===== config.mk =====
export PLATFORM = asap7
export DESIGN_NAME = vga_scanout
export DESIGN_NICKNAME = d
export VERILOG_FILES = /design/src/rtl/vga_scanout.sv
export SDC_FILE = /design/constraint.sdc
export NUM_CORES = 1
export LEC_CHECK = 0
export ABC_AREA = 0
export ABC_CLOCK_PERIOD_IN_PS = 260
export BUFFER_PORTS_ARGS = -buffer_cell BUFx2_ASAP7_75t_R
export CORE_UTILIZATION = 53
export CORNER = TC
export DETAILED_ROUTE_END_ITERATION = 10
export PLACE_DENSITY = 0.77
export SETUP_SLACK_MARGIN = 2.0
export SLEW_MARGIN = 15
export SYNTH_ARGS = -nofsm -noshare
export SYNTH_HDL_FRONTEND = slang
export SYNTH_SLANG_ARGS = --single-unit

===== constraint.sdc =====
# times in ps, capacitances in fF
create_clock -name clk -period 260 [get_ports clk]
set_input_delay 13 -clock clk [delete_from_list [all_inputs] [get_ports clk]]
set_output_delay 13 -clock clk [all_outputs]
set_load 2 [all_outputs]

===== src/rtl/vga_scanout.sv =====
// VGA timing generator and frame-buffer scanout with tear-free buffer flipping.
// Optional feature: define SCANOUT_BORDER_EN to force a 1-pixel white border on the active area.
`timescale 1ns/1ps

module vga_scanout #(
    parameter int HOR_ACTIVE_PIXELS = 640,
    parameter int HOR_FRONT_PORCH   = 16,
    parameter int HOR_SYNC_PULSE    = 96,
    parameter int HOR_BACK_PORCH    = 48,
    parameter int VER_ACTIVE_PIXELS = 480,
    parameter int VER_FRONT_PORCH   = 10,
    parameter int VER_SYNC_PULSE    = 2,
    parameter int VER_BACK_PORCH    = 33,
    localparam int H_TOTAL    = HOR_ACTIVE_PIXELS + HOR_FRONT_PORCH + HOR_SYNC_PULSE + HOR_BACK_PORCH,
    localparam int V_TOTAL    = VER_ACTIVE_PIXELS + VER_FRONT_PORCH + VER_SYNC_PULSE + VER_BACK_PORCH,
    localparam int ADDR_WIDTH = $clog2(HOR_ACTIVE_PIXELS * VER_ACTIVE_PIXELS)
) (
    input  logic                  clk,
    input  logic                  rst,
    output logic [ADDR_WIDTH-1:0] read_addr,
    input  logic                  read_data,
    input  logic                  frame_ready,
    output logic                  swap,
    output logic                  vga_hsync,
    output logic                  vga_vsync,
    output logic                  vga_de,
    output logic                  vga_pixel
);

    localparam int H_W = $clog2(H_TOTAL);
    localparam int V_W = $clog2(V_TOTAL);

    localparam logic [H_W-1:0] H_LAST     = H_W'(H_TOTAL - 1);
    localparam logic [H_W-1:0] H_ACT      = H_W'(HOR_ACTIVE_PIXELS);
    localparam logic [H_W-1:0] H_ACT_LAST = H_W'(HOR_ACTIVE_PIXELS - 1);
    localparam logic [H_W-1:0] HS_FIRST   = H_W'(HOR_ACTIVE_PIXELS + HOR_FRONT_PORCH);
    localparam logic [H_W-1:0] HS_LAST    = H_W'(HOR_ACTIVE_PIXELS + HOR_FRONT_PORCH + HOR_SYNC_PULSE - 1);

    localparam logic [V_W-1:0] V_LAST     = V_W'(V_TOTAL - 1);
    localparam logic [V_W-1:0] V_ACT      = V_W'(VER_ACTIVE_PIXELS);
    localparam logic [V_W-1:0] V_ACT_LAST = V_W'(VER_ACTIVE_PIXELS - 1);
    localparam logic [V_W-1:0] VS_FIRST   = V_W'(VER_ACTIVE_PIXELS + VER_FRONT_PORCH);
    localparam logic [V_W-1:0] VS_LAST    = V_W'(VER_ACTIVE_PIXELS + VER_FRONT_PORCH + VER_SYNC_PULSE - 1);

    logic [H_W-1:0] h_cnt;
    logic [V_W-1:0] v_cnt;
    logic           h_wrap;
    logic           frame_wrap;
    logic           active_s0;
    logic           swap_point;
    logic           pending;

    assign h_wrap     = (h_cnt == H_LAST);
    assign frame_wrap = h_wrap && (v_cnt == V_LAST);
    assign active_s0  = (h_cnt < H_ACT) && (v_cnt < V_ACT);
    assign swap_point = (h_cnt == '0) && (v_cnt == V_ACT);

    // Stage 0: raster position and the matching frame-buffer address.
    // NOTE: sequential state uses non-blocking assignments so every register samples pre-edge values.
    always_ff @(posedge clk or posedge rst) begin
        if (rst) begin
            h_cnt <= '0;
            v_cnt <= '0;
        end else if (h_wrap) begin
            h_cnt <= '0;
            v_cnt <= (v_cnt == V_LAST) ? '0 : v_cnt + 1'b1;
        end else begin
            h_cnt <= h_cnt + 1'b1;
        end
    end

    // Running count of active pixels already shown this frame; equals v*H_ACTIVE+h on active pixels.
    always_ff @(posedge clk or posedge rst) begin
        if (rst) begin
            read_addr <= '0;
        end else if (frame_wrap) begin
            read_addr <= '0;
        end else if (active_s0) begin
            read_addr <= read_addr + 1'b1;
        end
    end

    // Stage 1: control registered once so it lines up with read_data, which returns one clock later.
    always_ff @(posedge clk or posedge rst) begin
        if (rst) begin
            vga_hsync <= 1'b1;
            vga_vsync <= 1'b1;
            vga_de    <= 1'b0;
        end else begin
            vga_hsync <= !((h_cnt >= HS_FIRST) && (h_cnt <= HS_LAST));
            vga_vsync <= !((v_cnt >= VS_FIRST) && (v_cnt <= VS_LAST));
            vga_de    <= active_s0;
        end
    end

`ifdef SCANOUT_BORDER_EN
    logic border_s0;
    logic border_s1;

    assign border_s0 = active_s0 &&
                       ((h_cnt == '0) || (h_cnt == H_ACT_LAST) ||
                        (v_cnt == '0) || (v_cnt == V_ACT_LAST));

    always_ff @(posedge clk or posedge rst) begin
        if (rst) begin
            border_s1 <= 1'b0;
        end else begin
            border_s1 <= border_s0;
        end
    end

    assign vga_pixel = vga_de & (read_data | border_s1);
`else
    // read_data already carries the stage-1 pixel; gating by the registered de keeps blanking black.
    assign vga_pixel = vga_de & read_data;
`endif

    // A frame_ready landing on the swap point itself is served by that swap, so it never sets pending.
    always_ff @(posedge clk or posedge rst) begin
        if (rst) begin
            pending <= 1'b0;
        end else if (swap_point) begin
            pending <= 1'b0;
        end else if (frame_ready) begin
            pending <= 1'b1;
        end
    end

    // Swap point is the first clock of vblank, so the flip can never land mid-picture.
    assign swap = swap_point & (pending | frame_ready);

endmodule


==> flow_metrics.py <==
metrics = {
    "synth": {
        "synth_area_leader_cell": "DFFASRHQNx1",
        "synth.most_common_cell": "DFFASRHQNx1",
        "ys_seq_area_frac": 0.455,
        "synth_comb_area_leader": "simple AND/OR/NAND/NOR gates",
        "synth_common_cells": "DFFASRHQNx1 (43), INVx1 (32), OR3x1 (19)",
        "async_reset_ff_frac": 1.00,
        "syn_area_sq_um": 35.8,
        "synth-seq-cells": 43,
        "synthXorXnorAreaFrac": 0.0493,
        "synth_flop_cell": "DFFASRHQNx1",
        "synth-compound-area-share": 0.136,
        "synth.distinct_cells": 30,
        "synth_area_leaders": "DFFASRHQNx1 (46%), OR3x1 (4.6%), OAI21x1 (4.2%)",
        "syn_inst": 245,
        "yosys.area.top_type_share": 0.455,
        "synth.avg_cell_area_sq_um": 0.146,
        "yosys.area_share.simple": 0.286,
        "synth_warnings": 1,
        "synth_adder_area_share": 0,
    },
    "timing": {
        "final.setup.tns_ps": -67.2,
        "setup_slack_ps": -42.8,
        "rsz0062_at_grt": "true",
        "finalHoldViolations": 0,
        "fin_crit_sh": 1.16,
        "fmax_mhz": 3300,
        "skew_ps": 6.16,
        "setup-violations-final": 8,
        "worst_pin_slew_ps": 81.4,
        "drv_slew": 0,
        "slew_headroom": 0.746,
        "layout_min_cycle_time_ps": 303,
    },
    "route": {
        "dr_total_vias": 2886,
        "viasPerCell": 6.50,
        "drc": 0,
        "drt_pass1_iterations": 4,
        "wl_per_cell_um": 1.66,
        "ant_nets": 0,
        "routed_wl_um": 736,
        "drt-m2-wl_um": 255,
        "wl_m3_um": 400,
        "wl_m4_um": 60,
        "drt_first_iter_violations": 29,
    },
    "placement": {
        "hpwl_um": 517,
        "place.gp.congestion": 0.531,
        "numPortBuffers": 27,
        "post-place-ws_ps": -0.463,
    },
    "clocking": {
        "htree_levels": 2,
        "tritoncts": "built",
        "path_clk_slew_ps": 40,
        "cts-root-buf": "BUFx2",
        "cts_sinks": 43,
        "numCtsBuffers": 5,
        "clk_latency_ps": 56,
        "clk_path_buf_depth": 2,
    },
    "pwr": {
        "p_leak_nw": 49.6,
        "ir_drop_uv": 2120,
        "pwr_density_cell_nw_per_um2": 4900,
    },
    "finish": {
        "area_growth_pct": 39.6,
        "fin_nets": 387,
        "regArea_sq_um": 16.3,
        "multiInputGateArea_sq_um": 18.5,
        "n_antenna_cell": 0,
        "fill_cells": 315,
        "drive_above_1_share": 0.424,
        "final_util": 0.756,
    },
    "setup_path": {
        "r2r_cells": 4,
        "startpoint": "v_cnt[8]",
        "r2r-start": "h_cnt[2]",
        "crit_path_end": "swap",
        "worstPathRequired_ps": 247,
        "critical_path_arrival_ps": 290,
        "start_kind": "flop",
        "critPathKind": "reg -> out",
        "crit_fanout": 3,
        "r2r_slack_ps": -14,
        "endpoint_kind": "primary output",
        "r2r_end": "v_cnt[8]",
    },
    "die": {
        "start_util": 0.542,
        "dieArea_sq_um": 104,
        "coreArea_sq_um": 66.0,
        "chipWidth_um": 10.2,
        "rows": 30,
        "die_y_um": 10.2,
        "io_pins": 28,
    },
    "global_routing": {
        "grt.total_usage": 0.0859,
        "grt_first_pass_wirelength_um": 1150,
        "grt_remaining_overflow": 0,
        "grt_pass1_vias": 2602,
        "grt_max_degree": 44,
    },
    "run_status": {
        "violations": "setup timing",
        "status": "finished, violations left",
    },
    "flow_run": {
        "drv_cap": 0,
    },
    "min_path": {
        "hp-class": "in -> reg",
    },
}
==> stage by stage <==
stage	hold slack [ps]	cell area, sq um	total power (W)	instances
final	4.13	50.0	0.000245	444
after global routing	1.40	50.0	0.000251	444
after CTS	2.47	47.2	0.000245	430
after detailed placement	38.2	44.7	0.000134	409
after global placement	37.0	44.7	0.000134	409
after floorplan	17.5	37.8	0.000132	287
==> cells by family (layout without fill, tap and decap cells) <==
family / after synthesis / count (layout)
AO/OA/AOI/OAI: 41 / 41
XOR/XNOR: 11 / 11
buffers and inverters: 47 / 143
flip-flops: 43 / 43
other: 1 / 43
AND/OR/NAND/NOR: 102 / 103
==> final cells by class <==
cell class	count	area share
Inverter	32	0.0286
Timing Repair Buffer	103	0.186
Clock inverter	1	0.00146
Tie cell	43	0.0377
Tap cell	60	0.0350
Clock buffer	7	0.0149
Sequential cell	43	0.326
Multi-Input combinational cell	155	0.370
==> what timing repair did <==
item                                    4_1_cts  5_1_grt
gates cloned                                  0        2
pin swaps                                    15       27
hold buffers                                  4        0
setup buffers                                 9       12
gates resized for setup                       9       22
hold endpoints to repair                     44        0
endpoints found under the setup margin        8       28
==> metal layers <==
metal | global-route usage | share of wire
M7 | 0 | 0
M4 | 0.0176 | 0.082
M5 | 0.0221 | 0.026
M6 | 0 | 0
M2 | 0.192 | 0.35
M3 | 0.185 | 0.54
==> state kept, by name (all words and copies together) (netlist names) <==
register	count
vga_vsync	1
vga_hsync	1
read_addr	19
pending	1
h_cnt	10
vga_de	1
v_cnt	10
==> worst max-delay path, cell delays in order (launching register included) <==
cell         delay [ps]
DFFASRHQNx1          68
OR4x1                45
BUFx3                24
NOR2x1               13
AND5x2               42
OA21x2               25
BUFx6f               17
==> worst min path at each step <==
stage           startpoint      end  cells after the start
6_report       frame_ready  pending                      5
5_1_grt        frame_ready  pending                      5
4_1_cts        frame_ready  pending                      5
3_5_place_dp   frame_ready  pending                      3
3_3_place_gp   frame_ready  pending                      3
2_1_floorplan  frame_ready  pending                      2
==> layout by cell type, fill, tap and decap left out, types with 3 or more instances in the layout <==
master / n
NOR2x1: 8
OR4x1: 13
AND5x2: 5
TIEHIx1: 43
BUFx6f: 13
DFFASRHQNx1: 43
OAI21x1: 13
BUFx2: 37
OR3x1: 18
NAND2x1: 5
AOI21x1: 5
OR2x2: 3
AND2x2: 8
OR5x1: 11
INVx1: 30
AND3x1: 12
AND4x1: 6
XNOR2x2: 3
BUFx3: 58
XOR2x2: 8
OA21x2: 6
AO21x1: 8
==> report_power, final <==
group          internal [W]  switching (W)  leakage [nW]   total, W
clock             0.0000501      0.0000641         0.964   0.000114
sequential         0.000119              0          6.74   0.000119
combinational    0.00000238     0.00000920          41.9  0.0000116
(Power assumes the default switching activity.)
